### src/rtl/hazard_pkg.sv
// Shared definitions for the pipeline hazard controller and its helpers.
package hazard_pkg;

    localparam int REG_AW_DEF = 5;
    localparam int XLEN_DEF   = 32;
    localparam int CNT_W_DEF  = 32;

    // Sequencing states, exposed on state_o for debug.
    typedef enum logic [1:0] {
        ST_RUN    = 2'd0,
        ST_FREEZE = 2'd1,
        ST_LU     = 2'd2
    } state_t;

endpackage

### src/rtl/hazard_detect.sv
// Load-use hazard compare: a load in EX writes a register the ID instruction reads.
// Writes to x0 never create a dependency.
module hazard_detect
    import hazard_pkg::*;
#(
    parameter int REG_AW = REG_AW_DEF
) (
    input  logic [REG_AW-1:0] rs1,
    input  logic [REG_AW-1:0] rs2,
    input  logic              use_rs1,
    input  logic              use_rs2,
    input  logic [REG_AW-1:0] ex_rd,
    input  logic              ex_memread,
    output logic              lu_hz
);

    // Pure compare, no state.
    always_comb begin
        lu_hz = ex_memread && (ex_rd != '0) &&
                ((use_rs1 && (rs1 == ex_rd)) || (use_rs2 && (rs2 == ex_rd)));
    end

endmodule

### src/rtl/hazard_ctrl.sv
// Pipeline sequencing controller for the 5-stage core.
// Priority: memory stall > branch redirect (live or replayed) > load-use bubble.
// A redirect seen while frozen is parked in pend/pend_tgt and fires on release;
// a newer redirect overwrites an older parked one.
// Handshake: none; br_redirect_i is a single-cycle pulse qualified by itself,
// and br_target_i is only meaningful in that cycle.
module hazard_ctrl
    import hazard_pkg::*;
#(
    parameter int REG_AW = REG_AW_DEF,
    parameter int XLEN   = XLEN_DEF,
    parameter int CNT_W  = CNT_W_DEF
) (
    input  logic              clk_i,
    input  logic              rst_i,
    input  logic [REG_AW-1:0] id_rs1_i,
    input  logic [REG_AW-1:0] id_rs2_i,
    input  logic              id_use_rs1_i,
    input  logic              id_use_rs2_i,
    input  logic [REG_AW-1:0] ex_rd_i,
    input  logic              ex_memread_i,
    input  logic              br_redirect_i,
    input  logic [XLEN-1:0]   br_target_i,
    input  logic              icache_stall_i,
    input  logic              dcache_stall_i,
    output logic              pc_write_o,
    output logic              pc_redirect_o,
    output logic [XLEN-1:0]   pc_target_o,
    output logic              if_id_stall_o,
    output logic              if_id_flush_o,
    output logic              id_ex_bubble_o,
    output logic              back_stall_o,
    output logic [1:0]        state_o,
    output logic [CNT_W-1:0]  stall_cnt_o,
    output logic [CNT_W-1:0]  flush_cnt_o
);

    state_t            state;
    state_t            state_nxt;
    logic              pend;
    logic [XLEN-1:0]   pend_tgt;
    logic              pend_set;
    logic              pend_clr;
    logic              flush_inc;
    logic              mem_stall;
    logic              lu_hz;
    logic [CNT_W-1:0]  stall_cnt;
    logic [CNT_W-1:0]  flush_cnt;

    assign mem_stall = icache_stall_i | dcache_stall_i;

    hazard_detect #(.REG_AW(REG_AW)) u_detect (
        .rs1        (id_rs1_i),
        .rs2        (id_rs2_i),
        .use_rs1    (id_use_rs1_i),
        .use_rs2    (id_use_rs2_i),
        .ex_rd      (ex_rd_i),
        .ex_memread (ex_memread_i),
        .lu_hz      (lu_hz)
    );

    // Next state and pipeline controls; outputs fall to their reset values while reset is held.
    always_comb begin
        state_nxt      = ST_RUN;
        pc_write_o     = 1'b1;
        pc_redirect_o  = 1'b0;
        pc_target_o    = '0;
        if_id_stall_o  = 1'b0;
        if_id_flush_o  = 1'b0;
        id_ex_bubble_o = 1'b0;
        back_stall_o   = 1'b0;
        pend_set       = 1'b0;
        pend_clr       = 1'b0;
        flush_inc      = 1'b0;
        if (!rst_i) begin
            state_nxt = ST_RUN;
        end else if (mem_stall) begin
            pc_write_o    = 1'b0;
            if_id_stall_o = 1'b1;
            back_stall_o  = 1'b1;
            pend_set      = br_redirect_i;
            state_nxt     = ST_FREEZE;
        end else if (br_redirect_i || pend) begin
            // The ID instruction is squashed, so any load-use hazard is moot.
            pc_redirect_o  = 1'b1;
            pc_target_o    = br_redirect_i ? br_target_i : pend_tgt;
            if_id_flush_o  = 1'b1;
            id_ex_bubble_o = 1'b1;
            pend_clr       = 1'b1;
            flush_inc      = 1'b1;
        end else if (lu_hz && (state != ST_LU)) begin
            pc_write_o     = 1'b0;
            if_id_stall_o  = 1'b1;
            id_ex_bubble_o = 1'b1;
            state_nxt      = ST_LU;
        end
    end

    // State register.
    always_ff @(posedge clk_i or negedge rst_i) begin
        if (!rst_i) state <= ST_RUN;
        else        state <= state_nxt;
    end

    // Parked redirect: newest redirect during a freeze wins.
    always_ff @(posedge clk_i or negedge rst_i) begin
        if (!rst_i) begin
            pend     <= 1'b0;
            pend_tgt <= '0;
        end else if (pend_set) begin
            pend     <= 1'b1;
            pend_tgt <= br_target_i;
        end else if (pend_clr) begin
            pend     <= 1'b0;
        end
    end

    // Performance counters, wrapping naturally.
    always_ff @(posedge clk_i or negedge rst_i) begin
        if (!rst_i) begin
            stall_cnt <= '0;
            flush_cnt <= '0;
        end else begin
            if (!pc_write_o) stall_cnt <= stall_cnt + CNT_W'(1);
            if (flush_inc)   flush_cnt <= flush_cnt + CNT_W'(1);
        end
    end

    assign state_o     = state;
    assign stall_cnt_o = stall_cnt;
    assign flush_cnt_o = flush_cnt;

endmodule

### config.mk
export PLATFORM = asap7
export DESIGN_NAME = hazard_ctrl
export DESIGN_NICKNAME = d
export VERILOG_FILES = /design/src/rtl/hazard_pkg.sv /design/src/rtl/hazard_detect.sv /design/src/rtl/hazard_ctrl.sv
export SDC_FILE = /design/constraint.sdc
export NUM_CORES = 1
export LEC_CHECK = 0
export ABC_AREA = 1
export BUFFER_PORTS_ARGS = -buffer_cell BUFx2_ASAP7_75t_R
export CAP_MARGIN = 20
export CORE_MARGIN = 1
export CORE_UTILIZATION = 34
export CORNER = TC
export DETAILED_ROUTE_END_ITERATION = 12
export PLACE_DENSITY_LB_ADDON = 0.2
export SETUP_SLACK_MARGIN = 20.0
export SLEW_MARGIN = 20
export SYNTH_ARGS = -nofsm -noshare
export SYNTH_HDL_FRONTEND = slang
export SYNTH_SLANG_ARGS = --single-unit
### constraint.sdc
# times in ps, capacitances in fF
create_clock -name clk_i -period 370 [get_ports clk_i]
set_input_delay 55.5 -clock clk_i [delete_from_list [all_inputs] [get_ports clk_i]]
set_output_delay 55.5 -clock clk_i [all_outputs]
set_load 0.5 [all_outputs]
-- Yosys cells after proc, flatten, opt, wreduce, memory -nomap -nowiden
Cells that the tools add are included.
- $add $sub $neg: 2
- multiplexer cells: 28
- reductions and logical operators: 9
- equality and inequality tests: 3
- bitwise logic cells: 1
- operators by type and width (cell ; count):
    2-to-1 mux 32 bit ; 4
    adder 32 x 1 -> 32 bit (second input constant) ; 2
    2-to-1 mux 1 bit ; 20
    equality test 5 bit ; 2
    2-to-1 mux 2 bit ; 4
    logical AND 1 bit ; 5
    nonzero test 5 bit ; 1
    logical OR 1 bit ; 2
    != test 2 bit (second input constant) ; 1
    nonzero test 2 bit ; 1
    bitwise OR 1 bit ; 1
- output and inout port bits: 104
- flip-flop bits (word level): 99

-- Longest topological paths before layout
Gate-level depths: netlist (run 1).
- word-level depth: 9
- gate-level depth with buffers: 10
- mapped depth without buffers: 9

-- Cells and area by module
A second synthesis (run 1) with hierarchy kept.
- cells, all modules: 732
- area total of the unflattened synthesis: 97.482 µm²
- by module, submodules not included (module ; area an instance (µm²) ; instances ; cells an instance):
    hazard_ctrl ; 94.449 ; 1 ; 708
    hazard_detect ; 3.033 ; 1 ; 24

-- Least setup slack after synthesis (run 1)
No wires, ideal clock.
- path kind: flip-flop to flip-flop
- start point: register stall_cnt[0] (netlist: stall_cnt_o[0])
- end point: register stall_cnt[30] (netlist: stall_cnt_o[30])
- library setup time: 25.2 ps
- setup slack: 86.7 ps
- stages on the path, launching flop included: 9
- arrival: 258.0 ps
- path buffers: 0
- clock period less this slack: 283.3 ps
- path through: DFFASRHQNx1 NOR2x2 NAND3x2 NOR2x2 NAND2x2 NOR2x2 AND2x2 XOR2x2 OAI21x1
- longest elaborated chain between the ends: 1
- ends and longest elaborated chain (what ; RTL line ; text):
    from (decl) ; hazard_ctrl.sv:47 ; logic [CNT_W-1:0] stall_cnt;
    from (signal assigned) ; hazard_ctrl.sv:124 ; if (!pc_write_o) stall_cnt <= stall_cnt + CNT_W'(1);
    adder 32 x 1 -> 32 bit ; hazard_ctrl.sv:124 ;
Every way passes these cells.
A chain may end at the register's enable or synchronous reset.

-- Worst setup path after layout (run 1)
- start point: register pend
- end point: output id_ex_bubble_o
- longest elaborated chain between the ends: 4
- ends and longest elaborated chain (what ; RTL line ; text):
    from (decl) ; hazard_ctrl.sv:40 ; logic pend;
    from (signal assigned) ; hazard_ctrl.sv:108 ; pend <= 1'b0;
    from (signal assigned) ; hazard_ctrl.sv:111 ; pend <= 1'b1;
    from (signal assigned) ; hazard_ctrl.sv:114 ; pend <= 1'b0;
    logical OR 1 bit ; hazard_ctrl.sv:83 ; end else if (br_redirect_i || pend) begin
    2-to-1 mux 1 bit ; hazard_ctrl.sv:83 ;
    2-to-1 mux 1 bit ; hazard_ctrl.sv:77 ; end else if (mem_stall) begin
    2-to-1 mux 1 bit ; hazard_ctrl.sv:75 ; if (!rst_i) begin
    to (decl) ; hazard_ctrl.sv:31 ; output logic id_ex_bubble_o,
Every way passes these cells.

==> flow_summary.html, run 1 <==
<table>
<tr><th>Metric</th><th>Value</th></tr>
<tr><th colspan="2">Detailed routing</th></tr>
<tr><td>Amount of wire on M3 after detailed routing</td><td>about 940 um</td></tr>
<tr><td>Total wire length after detailed routing</td><td>a little under 2000 um</td></tr>
<tr><td>Detailed-route wire length per cell</td><td>around 1.8 um</td></tr>
<tr><td>Number of remaining DRC errors</td><td>0</td></tr>
<tr><td>M4 wire length</td><td>~120 um</td></tr>
<tr><td>Detailed-route vias per instance</td><td>slightly above 6</td></tr>
<tr><td>Detailed-routing iteration count for the pre-antenna-repair pass</td><td>3</td></tr>
<tr><td>Antenna viol nets, final</td><td>0</td></tr>
<tr><td>Via Count</td><td>between 6000 and 7000</td></tr>
<tr><td>Wire length on M2</td><td>753 um</td></tr>
<tr><td>Starting DRT DRC Count</td><td>120</td></tr>
<tr><th colspan="2">Logic synthesis</th></tr>
<tr><td>Synthesized cell area</td><td>95.0 um^2</td></tr>
<tr><td>Number of synthesized register bits</td><td>99</td></tr>
<tr><td>Most instantiated flip-flop cell in the synthesis netlist</td><td>DFFASRHQNx1_ASAP7_75t_R</td></tr>
<tr><td>Top cells by instance count after synthesis</td><td>112 x NOR2x1_ASAP7_75t_R, 99 x DFFASRHQNx1_ASAP7_75t_R, 88 x INVx1_ASAP7_75t_R, 73 x AO21x1_ASAP7_75t_R, 52 x XOR2x2_ASAP7_75t_R</td></tr>
<tr><td>Share of synthesized area occupied by flip-flops and latches</td><td>0.395</td></tr>
<tr><td>Warnings, synthesis</td><td>1</td></tr>
<tr><td>Most area-consuming cells after synthesis</td><td>DFFASRHQNx1_ASAP7_75t_R 40%, NOR2x1_ASAP7_75t_R 10%, XOR2x2_ASAP7_75t_R 8.8%</td></tr>
<tr><td>Post-Syn Area per Cell</td><td>between 0.1 and 0.15 um^2</td></tr>
<tr><td>Count of distinct cell types in the synthesized netlist</td><td>34</td></tr>
<tr><td>Share of the synthesized area in the top cell type</td><td>0.395</td></tr>
<tr><td>Cell count after synthesis</td><td>~690</td></tr>
<tr><td>Biggest area consumer among synthesized cells</td><td>DFFASRHQNx1_ASAP7_75t_R</td></tr>
<tr><td>Most frequent cell after synthesis</td><td>NOR2x1_ASAP7_75t_R</td></tr>
<tr><td>Fraction of synthesis flops using an asynchronous set or reset pin</td><td>1.00</td></tr>
<tr><th colspan="2">Critical path</th></tr>
<tr><td>Endpoint type of the worst setup path</td><td>output pin</td></tr>
<tr><td>CP max FO</td><td>23</td></tr>
<tr><td>Type of element launching the critical path</td><td>register</td></tr>
<tr><td>Number of cells on the worst reg-to-reg path</td><td>8</td></tr>
<tr><td>Crit path arrival time</td><td>273 ps</td></tr>
<tr><td>Required time at the endpoint of the critical path</td><td>approximately 310 ps</td></tr>
<tr><td>Setup CP Type</td><td>register to output pin</td></tr>
<tr><th colspan="2">Timing</th></tr>
<tr><td>Normalized max-slew margin</td><td>0.437</td></tr>
<tr><td>Peak clock frequency supported by timing</td><td>roughly 3000 MHz</td></tr>
<tr><td>Hold Vio Cnt, Final</td><td>0</td></tr>
<tr><td>Final worst slack</td><td>between 40 and 50 ps</td></tr>
<tr><td>Fin Setup TNS</td><td>0 ps</td></tr>
<tr><td>Slew at the pin with the worst max-slew slack</td><td>between 150 and 200 ps</td></tr>
<tr><td>Final setup viols</td><td>0</td></tr>
<tr><td>Max Transition Viols Final</td><td>0</td></tr>
<tr><td>Unrepaired setup endpoints after global routing</td><td>false</td></tr>
<tr><td>Part of the cycle the worst path needs</td><td>0.887</td></tr>
<tr><td>Largest clock skew in the final design</td><td>5.60 ps</td></tr>
<tr><td>Clock period minus final worst setup slack</td><td>328 ps</td></tr>
<tr><th colspan="2">Place</th></tr>
<tr><td>Hpwl dp</td><td>1500 um</td></tr>
<tr><td>GP Congestion</td><td>~0.52</td></tr>
<tr><td>Worst setup slack before clock tree synthesis</td><td>approximately 47 ps</td></tr>
<tr><td>Post-placement cell area</td><td>~110 um^2</td></tr>
<tr><td>Port buffer count</td><td>about 160</td></tr>
<tr><th colspan="2">Clock tree</th></tr>
<tr><td>CTS tree</td><td>done</td></tr>
<tr><td>Worst-case clock buffer depth</td><td>2</td></tr>
<tr><td>Worst skew pair latency</td><td>between 60 and 70 ps</td></tr>
<tr><td>Clock transition at the registers of the reported paths</td><td>between 30 and 40 ps</td></tr>
<tr><td>Clock Sink Count</td><td>between 90 and 100</td></tr>
<tr><td>TritonCTS buffer count</td><td>9</td></tr>
<tr><td>Number of H-tree levels</td><td>3</td></tr>
<tr><td>Setup Fix Bufs, Post-CTS</td><td>0</td></tr>
<tr><td>Clock Root Buffer</td><td>BUFx4_ASAP7_75t_R</td></tr>
<tr><th colspan="2">Layout</th></tr>
<tr><td>P&amp;R area growth vs syn</td><td>22.7%</td></tr>
<tr><td>Final design area excluding fillers</td><td>~120 um^2</td></tr>
<tr><td>Total inserted antenna cells</td><td>0</td></tr>
<tr><td>Fillers</td><td>1576</td></tr>
<tr><td>Final core utilization</td><td>0.424</td></tr>
<tr><td>Number of nets at the end of the flow</td><td>around 1000</td></tr>
<tr><td>Share of layout cells above drive strength 1</td><td>0.363</td></tr>
<tr><th colspan="2">Global routing</th></tr>
<tr><td>Vias in the first global route</td><td>about 6200</td></tr>
<tr><td>Maximum number of pins on one net before global-route repair</td><td>60</td></tr>
<tr><td>GRT Residual Overflow</td><td>0</td></tr>
<tr><td>Global-route wire length before repair</td><td>around 3000 um</td></tr>
<tr><td>GR Util All Layers</td><td>0.0680</td></tr>
<tr><th colspan="2">Status</th></tr>
<tr><td>Outcome</td><td>finished clean</td></tr>
<tr><th colspan="2">Die</th></tr>
<tr><td>Die ar.</td><td>350 um^2</td></tr>
<tr><td>Placeable core region</td><td>275 um^2</td></tr>
<tr><td>Number of top-level pins</td><td>about 160</td></tr>
<tr><td>Die W</td><td>roughly 19 um</td></tr>
<tr><td>Initial core utilization</td><td>0.346</td></tr>
<tr><td>Placement Rows</td><td>61</td></tr>
<tr><td>Vert. Die Dim</td><td>roughly 19 um</td></tr>
<tr><th colspan="2">Power and ir drop</th></tr>
<tr><td>Peak VDD IR</td><td>0.00423 V</td></tr>
<tr><td>Power density cells</td><td>about 8000 mW/mm^2</td></tr>
<tr><td>Static leakage</td><td>0.0869 uW</td></tr>
<tr><th colspan="2">Hold path</th></tr>
<tr><td>Class of the worst hold path</td><td>input pin to register</td></tr>
<tr><td>Worst hold path depth</td><td>2</td></tr>
<tr><th colspan="2">Run</th></tr>
<tr><td>Max cap viols</td><td>0</td></tr>
</table>
-- repair_timing --
| item | CTS | global route |
|---|---|---|
| setup endpoints to repair | 32 | 33 |
| cloned | 0 | 1 |
| gates resized for setup | 2 | 5 |
| hold buffers | 0 | 18 |
| endpoints found under the hold margin | 0 | 18 |
-- final cells by class --
type	count	area, um^2	share of cell area
inverter	93	4.17	0.0358
multi-input combinational	469	50.7	0.435
clock inverter	2	0.190	0.00163
tap	122	3.56	0.0305
timing repair buffer	189	14.4	0.124
sequential	99	37.5	0.322
clock buffer	13	1.68	0.0144
tie	99	4.33	0.0371
-- worst paths after layout --
kind	from	to	slack, ps
worst max-delay path	pend$_DFFE_PN0P_	id_ex_bubble_o	42
worst max register to register	stall_cnt_o[0]$_DFFE_PN0N_	stall_cnt_o[30]$_DFFE_PN0N_	64
worst min-delay path	br_target_i[16]	pend_tgt[16]$_DFFE_PN0P_	6
max in group asynchronous	rst_i	stall_cnt_o[30]$_DFFE_PN0N_	291
worst min register to register	flush_cnt_o[24]$_DFFE_PN0P_	flush_cnt_o[24]$_DFFE_PN0P_	58
min in group asynchronous	rst_i	pend_tgt[0]$_DFFE_PN0P_	17
-- cells in the final DEF, fill, tap and decap left out --
cell type / n
BUFx4_ASAP7_75t_R: 9
INVx1_ASAP7_75t_R: 88
AOI211x1_ASAP7_75t_R: 1
BUFx10_ASAP7_75t_R: 4
AOI21x1_ASAP7_75t_R: 7
NAND3x2_ASAP7_75t_R: 2
INVx5_ASAP7_75t_R: 1
XOR2x2_ASAP7_75t_R: 52
OA21x2_ASAP7_75t_R: 3
NAND3x1_ASAP7_75t_R: 8
AND2x4_ASAP7_75t_R: 1
INVx4_ASAP7_75t_R: 2
OR3x1_ASAP7_75t_R: 5
TIEHIx1_ASAP7_75t_R: 99
BUFx6f_ASAP7_75t_R: 4
BUFx2_ASAP7_75t_R: 175
XNOR2x1_ASAP7_75t_R: 1
NOR3x1_ASAP7_75t_R: 8
AND4x2_ASAP7_75t_R: 1
BUFx3_ASAP7_75t_R: 8
XNOR2x2_ASAP7_75t_R: 5
DFFASRHQNx1_ASAP7_75t_R: 99
AND5x1_ASAP7_75t_R: 1
AND2x2_ASAP7_75t_R: 46
OAI22x1_ASAP7_75t_R: 3
AO21x1_ASAP7_75t_R: 73
NOR3x2_ASAP7_75t_R: 1
NAND2x1_ASAP7_75t_R: 42
NOR2x1_ASAP7_75t_R: 111
AND4x1_ASAP7_75t_R: 6
NOR2x2_ASAP7_75t_R: 6
AND3x1_ASAP7_75t_R: 22
BUFx8_ASAP7_75t_R: 2
OAI21x1_ASAP7_75t_R: 40
NAND2x2_ASAP7_75t_R: 24
INVx2_ASAP7_75t_R: 4
-- registers in the layout (all words and copies together), names as in the netlist --
register	count
flush_cnt_o	32
pend_tgt	32
stall_cnt_o	32
state_o	2
pend	1
-- critical path: stages (launching register included) --
cell,delay [ps]
DFFASRHQNx1_ASAP7_75t_R,63
INVx1_ASAP7_75t_R,15
NOR2x1_ASAP7_75t_R,21
NOR2x2_ASAP7_75t_R,21
BUFx10_ASAP7_75t_R,34
AO21x1_ASAP7_75t_R,26
BUFx2_ASAP7_75t_R,21
-- where the power goes --
part,switching (uW),internal (uW),leakage [uW],total (uW)
Sequential,59.3,325,0.0165,384
Clock,110,87.7,0.00240,197
Combinational,171,174,0.0680,345
-- cell families after synthesis --
family	share of synthesized area
simple gates	0.300
flops	0.395
buf+inv	0.0715
other cells	0.000460
compound gates	0.135
xor+xnor	0.0981
-- routing by layer --
metal  track usage  up-vias  share of wire
M7               0        -              0
M6               0        0              0
M5          0.0308        0          0.061
M4          0.0218      120          0.060
M3           0.137      252           0.49
M2           0.145     3610           0.39
M1               -     2580              -
-- through the flow --
| stage | cells | power, uW | hold WS [ps] |
|---|---|---|---|
| after CTS | 1067 | 934 | 1.53 |
| after floorplan | 787 | 647 | 34.3 |
| after global routing | 1086 | 969 | 0.151 |
| after detailed placement | 1052 | 739 | 60.0 |
| final | 1086 | 927 | 5.95 |
| after global placement | 1052 | 737 | 59.8 |
Note: power is estimated with default switching activity, not from simulation.
==> run 2, diff against run 1 <==
==> constraint.sdc (replaced) <==
# times in ps, capacitances in fF
create_clock -name clk_i -period 370 [get_ports clk_i]
set_input_delay 18.5 -clock clk_i [delete_from_list [all_inputs] [get_ports clk_i]]
set_output_delay 18.5 -clock clk_i [all_outputs]
set_load 0.5 [all_outputs]
==> run 2 against run 1 <==
Compared with the run above: clock skew shrank 0.091 ps; cell count is 7.5% higher; final area up 4.7%; count of clock-buffer cells in the layout is 1 lower; worst hold slack worse by 3.9 ps; clock power shrank 3%; wire length is 5.1% higher; total power up 2.1%; sequential share of layout area is 1.4 points lower; critical endpoint is now if_id_stall_o; largest cell class unchanged; largest power group unchanged.
==> flow_summary.html, run 2 (synthesis gave the netlist of run 1 again) <==
<table>
<tr><th>Metric</th><th>Value</th></tr>
<tr><th colspan="2">Detailed routing</th></tr>
<tr><td>Number of remaining DRC errors</td><td>0 (unchanged)</td></tr>
<tr><td>Detailed-route wire length per cell</td><td>1.74 um (was 1.78 um)</td></tr>
<tr><td>Wire length on M2</td><td>777 um (was 753 um)</td></tr>
<tr><td>Amount of wire on M3 after detailed routing</td><td>1010 um (was 944 um)</td></tr>
<tr><td>M4 wire length</td><td>135 um (was 115 um)</td></tr>
<tr><td>Starting DRT DRC Count</td><td>71 (was 120)</td></tr>
<tr><td>Detailed-routing iteration count for the pre-antenna-repair pass</td><td>3 (unchanged)</td></tr>
<tr><td>Via Count</td><td>6882 (was 6562)</td></tr>
<tr><td>Total wire length after detailed routing</td><td>2030 um (was 1930 um)</td></tr>
<tr><td>Detailed-route vias per instance</td><td>5.90 (was 6.04)</td></tr>
<tr><td>Antenna viol nets, final</td><td>0 (unchanged)</td></tr>
<tr><th colspan="2">Timing</th></tr>
<tr><td>Largest clock skew in the final design</td><td>5.51 ps (was 5.60 ps)</td></tr>
<tr><td>Final setup viols</td><td>0 (unchanged)</td></tr>
<tr><td>Unrepaired setup endpoints after global routing</td><td>false (unchanged)</td></tr>
<tr><td>Max Transition Viols Final</td><td>0 (unchanged)</td></tr>
<tr><td>Slew at the pin with the worst max-slew slack</td><td>208 ps (was 180 ps)</td></tr>
<tr><td>Peak clock frequency supported by timing</td><td>3130 MHz (was 3050 MHz)</td></tr>
<tr><td>Hold Vio Cnt, Final</td><td>0 (unchanged)</td></tr>
<tr><td>Fin Setup TNS</td><td>0 ps (unchanged)</td></tr>
<tr><td>Part of the cycle the worst path needs</td><td>0.863 (was 0.887)</td></tr>
<tr><td>Clock period minus final worst setup slack</td><td>319 ps (was 328 ps)</td></tr>
<tr><td>Normalized max-slew margin</td><td>0.349 (was 0.437)</td></tr>
<tr><th colspan="2">Global routing</th></tr>
<tr><td>Maximum number of pins on one net before global-route repair</td><td>68 (was 60)</td></tr>
<tr><td>GR Util All Layers</td><td>0.0717 (was 0.0680)</td></tr>
<tr><td>Vias in the first global route</td><td>6825 (was 6248)</td></tr>
<tr><td>Global-route wire length before repair</td><td>3240 um (was 3020 um)</td></tr>
<tr><td>GRT Residual Overflow</td><td>0 (unchanged)</td></tr>
<tr><th colspan="2">Hold path</th></tr>
<tr><td>Min-delay src</td><td>rst_i (was br_target_i[16])</td></tr>
<tr><td>End of the worst hold path</td><td>pend$_DFFE_PN0P_ (was pend_tgt[16]$_DFFE_PN0P_)</td></tr>
<tr><td>Worst hold path depth</td><td>4 (was 2)</td></tr>
<tr><td>Class of the worst hold path</td><td>input pin to register (unchanged)</td></tr>
<tr><th colspan="2">Layout</th></tr>
<tr><td>Sequential cell area in the final layout</td><td>37.5 um^2 (unchanged)</td></tr>
<tr><td>Commonest non-fill, non-tap cell in the layout</td><td>BUFx2_ASAP7_75t_R (unchanged)</td></tr>
<tr><td>Commonest non-fill, non-tap cells in the layout</td><td>260 x BUFx2_ASAP7_75t_R, 112 x NOR2x1_ASAP7_75t_R, 99 x DFFASRHQNx1_ASAP7_75t_R, 99 x TIEHIx1_ASAP7_75t_R, 88 x INVx1_ASAP7_75t_R (was 175 x BUFx2_ASAP7_75t_R, 111 x NOR2x1_ASAP7_75t_R, 99 x DFFASRHQNx1_ASAP7_75t_R, 99 x TIEHIx1_ASAP7_75t_R, 88 x INVx1_ASAP7_75t_R)</td></tr>
<tr><td>Area used by multi-input combinational logic</td><td>50.6 um^2 (was 50.7 um^2)</td></tr>
<tr><td>Fillers</td><td>1509 (was 1576)</td></tr>
<tr><td>Share of layout cells above drive strength 1</td><td>0.411 (was 0.363)</td></tr>
<tr><td>Post-route insts no fill</td><td>1167 (was 1086)</td></tr>
<tr><td>P&amp;R area growth vs syn</td><td>28.5% (was 22.7%)</td></tr>
<tr><td>Total inserted antenna cells</td><td>0 (unchanged)</td></tr>
<tr><td>Number of nets at the end of the flow</td><td>1095 (was 1015)</td></tr>
<tr><th colspan="2">Clock tree</th></tr>
<tr><td>CTS tree</td><td>done (unchanged)</td></tr>
<tr><td>Clock Root Buffer</td><td>BUFx4_ASAP7_75t_R (unchanged)</td></tr>
<tr><td>Worst skew pair latency</td><td>69 ps (was 68 ps)</td></tr>
<tr><td>Setup Fix Bufs, Post-CTS</td><td>0 (unchanged)</td></tr>
<tr><td>Clock transition at the registers of the reported paths</td><td>30 ps (was 31 ps)</td></tr>
<tr><td>Worst-case clock buffer depth</td><td>2 (unchanged)</td></tr>
<tr><td>TritonCTS buffer count</td><td>9 (unchanged)</td></tr>
<tr><td>Clock Sink Count</td><td>99 (unchanged)</td></tr>
<tr><td>Number of H-tree levels</td><td>3 (unchanged)</td></tr>
<tr><th colspan="2">Die</th></tr>
<tr><td>Vert. Die Dim</td><td>18.7 um (unchanged)</td></tr>
<tr><td>Placeable core region</td><td>275 um^2 (unchanged)</td></tr>
<tr><td>Initial core utilization</td><td>0.346 (unchanged)</td></tr>
<tr><td>Number of top-level pins</td><td>159 (unchanged)</td></tr>
<tr><td>Placement Rows</td><td>61 (unchanged)</td></tr>
<tr><td>Die W</td><td>18.7 um (unchanged)</td></tr>
<tr><td>Die ar.</td><td>350 um^2 (unchanged)</td></tr>
<tr><th colspan="2">Critical path</th></tr>
<tr><td>CP max FO</td><td>19 (was 23)</td></tr>
<tr><td>Slowest cell on the critical path</td><td>DFFASRHQNx1_ASAP7_75t_R (unchanged)</td></tr>
<tr><td>Count of buffer and inverter cells on the critical path</td><td>5 (was 3)</td></tr>
<tr><td>Endpoint type of the worst setup path</td><td>output pin (unchanged)</td></tr>
<tr><td>Setup CP Type</td><td>register to output pin (unchanged)</td></tr>
<tr><td>Most used cell, CP</td><td>INVx1_ASAP7_75t_R</td></tr>
<tr><td>Required time at the endpoint of the critical path</td><td>352 ps (was 315 ps)</td></tr>
<tr><td>Worst path cell trace</td><td>INVx1 -&gt; OAI21x1 -&gt; INVx1 -&gt; OAI21x1 -&gt; AOI21x1 -&gt; AOI21x1 -&gt; BUFx12 -&gt; INVx1 -&gt; BUFx2 (was INVx1 -&gt; NOR2x1 -&gt; NOR2x2 -&gt; BUFx10 -&gt; AO21x1 -&gt; BUFx2)</td></tr>
<tr><td>Worst reg2reg startpoint</td><td>stall_cnt_o[0]$_DFFE_PN0N_ (unchanged)</td></tr>
<tr><td>Type of element launching the critical path</td><td>register (unchanged)</td></tr>
<tr><td>Setup slack on the worst flop-to-flop path</td><td>69 ps (was 64 ps)</td></tr>
<tr><td>Capture instance of the worst register-to-register path</td><td>stall_cnt_o[30]$_DFFE_PN0N_ (unchanged)</td></tr>
<tr><td>Number of cells on the worst reg-to-reg path</td><td>8 (unchanged)</td></tr>
<tr><td>Category of cells accounting for the largest share of critical-path delay</td><td>buffers and inverters (unchanged)</td></tr>
<tr><td>Crit path largest cell delay</td><td>60 ps (was 63 ps)</td></tr>
<tr><td>Crit path arrival time</td><td>301 ps (was 273 ps)</td></tr>
<tr><th colspan="2">Run</th></tr>
<tr><td>Max cap viols</td><td>0 (unchanged)</td></tr>
<tr><th colspan="2">Power and ir drop</th></tr>
<tr><td>Static leakage</td><td>0.0917 uW (was 0.0869 uW)</td></tr>
<tr><td>Power density cells</td><td>7760 mW/mm^2 (was 7950 mW/mm^2)</td></tr>
<tr><td>Peak VDD IR</td><td>0.00313 V (was 0.00423 V)</td></tr>
<tr><td>Overall power after layout</td><td>947 uW (was 927 uW)</td></tr>
<tr><th colspan="2">Place</th></tr>
<tr><td>GP Congestion</td><td>0.532 (was 0.524)</td></tr>
<tr><td>Hpwl dp</td><td>1480 um (was 1500 um)</td></tr>
<tr><td>Port buffer count</td><td>158 (unchanged)</td></tr>
<tr><td>Count of placed standard cells including taps</td><td>1048 (was 1052)</td></tr>
<tr><th colspan="2">Status</th></tr>
<tr><td>Outcome</td><td>finished clean (unchanged)</td></tr>
</table>
run 2: worst max-delay path by stage:
stage | from | to | slack, ps | cells past startpoint
after floorplan | stall_cnt_o[0]$_DFFE_PN0N_ | stall_cnt_o[30]$_DFFE_PN0N_ | 87 | 8
after global placement | stall_cnt_o[0]$_DFFE_PN0N_ | stall_cnt_o[30]$_DFFE_PN0N_ | 74 | 8
after detailed placement | stall_cnt_o[0]$_DFFE_PN0N_ | stall_cnt_o[30]$_DFFE_PN0N_ | 68 | 8
after CTS | state_o[0]$_DFF_PN0_ | if_id_stall_o | 28 | 9
after global routing | state_o[0]$_DFF_PN0_ | if_id_stall_o | 30 | 9
final | state_o[0]$_DFF_PN0_ | if_id_stall_o | 51 | 9
run 2: cell type report:
cell class	count	area share
inverter	93	0.0342
tap	122	0.0291
clock buffer	12	0.0115
tie	99	0.0355
sequential	99	0.307
multi-input combinational	469	0.415
clock inverter	4	0.00311
timing repair buffer	269	0.165
run 2: what timing repair did:
action | in CTS | in global routing
hold endpoints to repair | 67 | 6
resized for setup | 0 | 3
hold buffers | 96 | 6
endpoints found under the setup margin | 0 | 2
run 2: stage by stage:
step	setup slack, ps	util	hold slack [ps]	area, um^2
4_1_cts	28.1	0.442	0.0232	121
6_report	50.8	0.444	2.09	122
5_1_grt	30.1	0.444	0.250	122
3_5_place_dp	68.2	0.410	44.6	113
2_1_floorplan	86.7	-	-2.66	99.3
3_3_place_gp	73.6	0.410	44.6	113
run 2: layer usage:
layer / up-vias / global-route usage
M7: - / 0
M6: 0 / 0
M5: 2 / 0.0248
M4: 120 / 0.0227
M3: 282 / 0.150
M2: 3737 / 0.154
M1: 2741 / -
run 2: power breakdown:
| part | total (uW) | internal, uW | switching (uW) |
|---|---|---|---|
| clock network | 192 | 75.5 | 116 |
| logic | 370 | 191 | 179 |
| registers | 385 | 325 | 59.6 |
run 2: tightest hold or removal path: stages:
cell                 delay, ps
BUFx2_ASAP7_75t_R           15
BUFx3_ASAP7_75t_R           20
NAND2x1_ASAP7_75t_R         13
AO21x1_ASAP7_75t_R          21
==> run 3, diff against run 2 <==
clock period = 320 ps   (was 370 ps; I/O delays follow)
==> run 3 against run 2 <==
Compared with the run above: wire length down 0.99%; cell count up 1.0%; final area rose by 1.1%; total power rose by 16%; setup slack got worse by 19 ps; via count grew 0.76%; count of clock-buffer cells in the layout did not move; combinational power up 19%; critical path type unchanged; largest cell class unchanged.
==> flow_summary.html, run 3 (synthesis gave the netlist of run 1 again) <==
<table>
<tr><th>Metric</th><th>Value</th></tr>
<tr><th colspan="2">Timing</th></tr>
<tr><td>Peak clock frequency supported by timing</td><td>around 3500 MHz</td></tr>
<tr><td>Slew at the pin with the worst max-slew slack</td><td>205 ps (was 208 ps)</td></tr>
<tr><td>Final setup viols</td><td>0 (unchanged)</td></tr>
<tr><td>Hold Vio Cnt, Final</td><td>0 (unchanged)</td></tr>
<tr><td>Fin Setup TNS</td><td>0 ps (unchanged)</td></tr>
<tr><td>Part of the cycle the worst path needs</td><td>0.900</td></tr>
<tr><td>Max Transition Viols Final</td><td>0 (unchanged)</td></tr>
<tr><td>Clock period minus final worst setup slack</td><td>around 290 ps</td></tr>
<tr><td>Unrepaired setup endpoints after global routing</td><td>true (was false)</td></tr>
<tr><td>Largest clock skew in the final design</td><td>5.26 ps (was 5.51 ps)</td></tr>
<tr><td>Normalized max-slew margin</td><td>0.359 (was 0.349)</td></tr>
<tr><th colspan="2">Critical path</th></tr>
<tr><td>Count of buffer and inverter cells on the critical path</td><td>3 (was 5)</td></tr>
<tr><td>Worst path cell trace</td><td>INVx1 -&gt; NOR2x1 -&gt; NOR2x2 -&gt; BUFx12f -&gt; AND2x2 -&gt; BUFx2 (was INVx1 -&gt; OAI21x1 -&gt; INVx1 -&gt; OAI21x1 -&gt; AOI21x1 -&gt; AOI21x1 -&gt; BUFx12 -&gt; INVx1 -&gt; BUFx2)</td></tr>
<tr><td>CP max FO</td><td>24 (was 19)</td></tr>
<tr><td>Slowest cell on the critical path</td><td>DFFASRHQNx1_ASAP7_75t_R (unchanged)</td></tr>
<tr><td>Endpoint type of the worst setup path</td><td>output pin (unchanged)</td></tr>
<tr><td>Capture instance of the worst register-to-register path</td><td>stall_cnt_o[30]$_DFFE_PN0N_ (unchanged)</td></tr>
<tr><td>Required time at the endpoint of the critical path</td><td>304 ps (was 352 ps)</td></tr>
<tr><td>Setup CP Type</td><td>register to output pin (unchanged)</td></tr>
<tr><td>Type of element launching the critical path</td><td>register (unchanged)</td></tr>
<tr><td>Worst reg2reg startpoint</td><td>stall_cnt_o[3]$_DFFE_PN0N_ (was stall_cnt_o[0]$_DFFE_PN0N_)</td></tr>
<tr><td>Category of cells accounting for the largest share of critical-path delay</td><td>simple AND/OR/NAND/NOR gates (was buffers and inverters)</td></tr>
<tr><td>Crit path largest cell delay</td><td>65 ps (was 60 ps)</td></tr>
<tr><td>Setup slack on the worst flop-to-flop path</td><td>33 ps (was 69 ps)</td></tr>
<tr><td>Crit path arrival time</td><td>272 ps (was 301 ps)</td></tr>
<tr><td>Number of cells on the worst reg-to-reg path</td><td>8 (unchanged)</td></tr>
<tr><th colspan="2">Clock tree</th></tr>
<tr><td>Clock Sink Count</td><td>99 (unchanged)</td></tr>
<tr><td>Clock Root Buffer</td><td>BUFx4_ASAP7_75t_R (unchanged)</td></tr>
<tr><td>Clock transition at the registers of the reported paths</td><td>30 ps (about the same)</td></tr>
<tr><td>CTS tree</td><td>done (unchanged)</td></tr>
<tr><td>TritonCTS buffer count</td><td>9 (unchanged)</td></tr>
<tr><td>Worst skew pair latency</td><td>68 ps (was 69 ps)</td></tr>
<tr><td>Number of H-tree levels</td><td>3 (unchanged)</td></tr>
<tr><td>Worst-case clock buffer depth</td><td>2 (unchanged)</td></tr>
<tr><th colspan="2">Status</th></tr>
<tr><td>Outcome</td><td>finished clean (unchanged)</td></tr>
<tr><th colspan="2">Detailed routing</th></tr>
<tr><td>M4 wire length</td><td>126 um (was 135 um)</td></tr>
<tr><td>Wire length on M2</td><td>771 um (was 777 um)</td></tr>
<tr><td>Number of remaining DRC errors</td><td>0 (unchanged)</td></tr>
<tr><td>Detailed-route vias per instance</td><td>5.88 (was 5.90)</td></tr>
<tr><td>Via Count</td><td>6934 (was 6882)</td></tr>
<tr><td>Total wire length after detailed routing</td><td>2010 um (was 2030 um)</td></tr>
<tr><td>Antenna viol nets, final</td><td>0 (unchanged)</td></tr>
<tr><td>Detailed-routing iteration count for the pre-antenna-repair pass</td><td>3 (unchanged)</td></tr>
<tr><td>Starting DRT DRC Count</td><td>94 (was 71)</td></tr>
<tr><td>Amount of wire on M3 after detailed routing</td><td>1010 um (about the same)</td></tr>
<tr><td>Detailed-route wire length per cell</td><td>1.70 um (was 1.74 um)</td></tr>
<tr><th colspan="2">Power and ir drop</th></tr>
<tr><td>Power Internal</td><td>693 uW (was 592 uW)</td></tr>
<tr><td>Static leakage</td><td>0.0943 uW (was 0.0917 uW)</td></tr>
<tr><td>Power density cells</td><td>8890 mW/mm^2 (was 7760 mW/mm^2)</td></tr>
<tr><td>Peak VDD IR</td><td>0.00434 V (was 0.00313 V)</td></tr>
<tr><td>Clock network fraction of total power</td><td>0.194 (was 0.203)</td></tr>
<tr><td>Switching power summed over all nets</td><td>404 uW (was 355 uW)</td></tr>
<tr><td>Overall power after layout</td><td>1100 uW (was 947 uW)</td></tr>
<tr><td>Comb power frac</td><td>0.402 (was 0.391)</td></tr>
<tr><td>Relative contribution of sequential cells to total power</td><td>0.404 (was 0.406)</td></tr>
<tr><td>Fraction of power spent switching nets</td><td>0.368 (was 0.375)</td></tr>
<tr><th colspan="2">Layout</th></tr>
<tr><td>Commonest non-fill, non-tap cells in the layout</td><td>260 x BUFx2_ASAP7_75t_R, 111 x NOR2x1_ASAP7_75t_R, 99 x DFFASRHQNx1_ASAP7_75t_R, 99 x TIEHIx1_ASAP7_75t_R, 88 x INVx1_ASAP7_75t_R (was 260 x BUFx2_ASAP7_75t_R, 112 x NOR2x1_ASAP7_75t_R, 99 x DFFASRHQNx1_ASAP7_75t_R, 99 x TIEHIx1_ASAP7_75t_R, 88 x INVx1_ASAP7_75t_R)</td></tr>
<tr><td>Final core utilization</td><td>0.449 (was 0.444)</td></tr>
<tr><td>Total inserted antenna cells</td><td>0 (unchanged)</td></tr>
<tr><td>P&amp;R area growth vs syn</td><td>30.0% (was 28.5%)</td></tr>
<tr><td>Commonest non-fill, non-tap cell in the layout</td><td>BUFx2_ASAP7_75t_R (unchanged)</td></tr>
<tr><td>Number of nets at the end of the flow</td><td>1108 (was 1095)</td></tr>
<tr><td>Final design area excluding fillers</td><td>123 um^2 (was 122 um^2)</td></tr>
<tr><td>Share of layout cells above drive strength 1</td><td>0.419 (was 0.411)</td></tr>
<tr><td>Post-route insts no fill</td><td>1179 (was 1167)</td></tr>
<tr><td>Fillers</td><td>1558 (was 1509)</td></tr>
<tr><th colspan="2">Die</th></tr>
<tr><td>Vert. Die Dim</td><td>18.7 um (unchanged)</td></tr>
<tr><td>Die W</td><td>18.7 um (unchanged)</td></tr>
<tr><td>Die ar.</td><td>350 um^2 (unchanged)</td></tr>
<tr><td>Placeable core region</td><td>275 um^2 (unchanged)</td></tr>
<tr><td>Placement Rows</td><td>61 (unchanged)</td></tr>
<tr><td>Number of top-level pins</td><td>159 (unchanged)</td></tr>
<tr><td>Initial core utilization</td><td>0.346 (unchanged)</td></tr>
<tr><th colspan="2">Place</th></tr>
<tr><td>Hpwl dp</td><td>1470 um (was 1480 um)</td></tr>
<tr><td>GP Congestion</td><td>0.525 (was 0.532)</td></tr>
<tr><td>Count of placed standard cells including taps</td><td>1050 (was 1048)</td></tr>
<tr><td>Port buffer count</td><td>158 (unchanged)</td></tr>
<tr><td>Post-placement cell area</td><td>113 um^2 (about the same)</td></tr>
<tr><th colspan="2">Hold path</th></tr>
<tr><td>End of the worst hold path</td><td>pend$_DFFE_PN0P_ (unchanged)</td></tr>
<tr><td>Min-delay src</td><td>icache_stall_i (was rst_i)</td></tr>
<tr><td>Worst hold path depth</td><td>5 (was 4)</td></tr>
<tr><td>Class of the worst hold path</td><td>input pin to register (unchanged)</td></tr>
<tr><th colspan="2">Global routing</th></tr>
<tr><td>Vias in the first global route</td><td>6856 (was 6825)</td></tr>
<tr><td>Maximum number of pins on one net before global-route repair</td><td>68 (unchanged)</td></tr>
<tr><td>Global-route wire length before repair</td><td>3200 um (was 3240 um)</td></tr>
<tr><td>GR Util All Layers</td><td>0.0707 (was 0.0717)</td></tr>
<tr><td>GRT Residual Overflow</td><td>0 (unchanged)</td></tr>
<tr><th colspan="2">Run</th></tr>
<tr><td>Max cap viols</td><td>0 (unchanged)</td></tr>
</table>
-- run 3: worst max path at each step --
stage                                     startpoint                     endpoint  slack, ps  depth (start not counted)
after floorplan           stall_cnt_o[0]$_DFFE_PN0N_  stall_cnt_o[30]$_DFFE_PN0N_         37                          8
after global routing                pend$_DFFE_PN0P_              pc_target_o[29]         16                          6
after global placement    stall_cnt_o[1]$_DFFE_PN0N_  stall_cnt_o[30]$_DFFE_PN0N_         31                          8
final                               pend$_DFFE_PN0P_              pc_target_o[24]         32                          6
after CTS                       state_o[0]$_DFF_PN0_                if_id_stall_o         19                          9
after detailed placement  stall_cnt_o[1]$_DFFE_PN0N_  stall_cnt_o[30]$_DFFE_PN0N_         25                          8
-- run 3: area by class of cell --
| cell class | count | area, um^2 | area share |
|---|---|---|---|
| timing repair buffer | 282 | 21.5 | 0.174 |
| multi-input combinational | 469 | 50.7 | 0.410 |
| inverter | 93 | 4.17 | 0.0338 |
| clock inverter | 3 | 0.262 | 0.00213 |
| sequential | 99 | 37.5 | 0.304 |
| tap | 122 | 3.56 | 0.0288 |
| tie | 99 | 4.33 | 0.0351 |
| clock buffer | 12 | 1.44 | 0.0117 |
-- run 3: repair_timing --
item	4_1_cts	5_1_grt
cloned	2	0
pin swaps	1	1
hold buffers	103	0
endpoints found under the hold margin	67	0
setup buffers	4	5
endpoints found under the setup margin	35	31
resized for setup	7	3
-- run 3: layer usage --
metal  GRT usage  share of wire  vias up
M4        0.0231          0.063      118
M2         0.150           0.38     3781
M6             0              0        0
M1             -              -     2767
M3         0.149           0.50      268
M5        0.0238          0.052        0
M7             0              0        -
-- run 3: per-stage QoR --
stage          setup slack, ps  hold slack [ps]
2_1_floorplan             36.7            -5.16
3_3_place_gp              30.7             41.9
5_1_grt                   16.2             8.68
6_report                  32.1             13.3
4_1_cts                   19.2             7.98
3_5_place_dp              25.4             42.3
-- run 3: tightest hold or removal path: cells and delay by family --
family | cells | cell delay (ps)
buffers and inverters | 2 | 36
AND/OR/NAND/NOR | 2 | 24
AO/OA/AOI/OAI | 1 | 22
-- run 3: power by group through the flow --
stage                     Combinational (uW)  Sequential (uW)  Clock, uW
after floorplan                          300              448          0
after global placement                   403              453          0
after detailed placement                 404              453          0
after CTS                                443              444        221
after global routing                     468              448        232
final                                    441              443        213
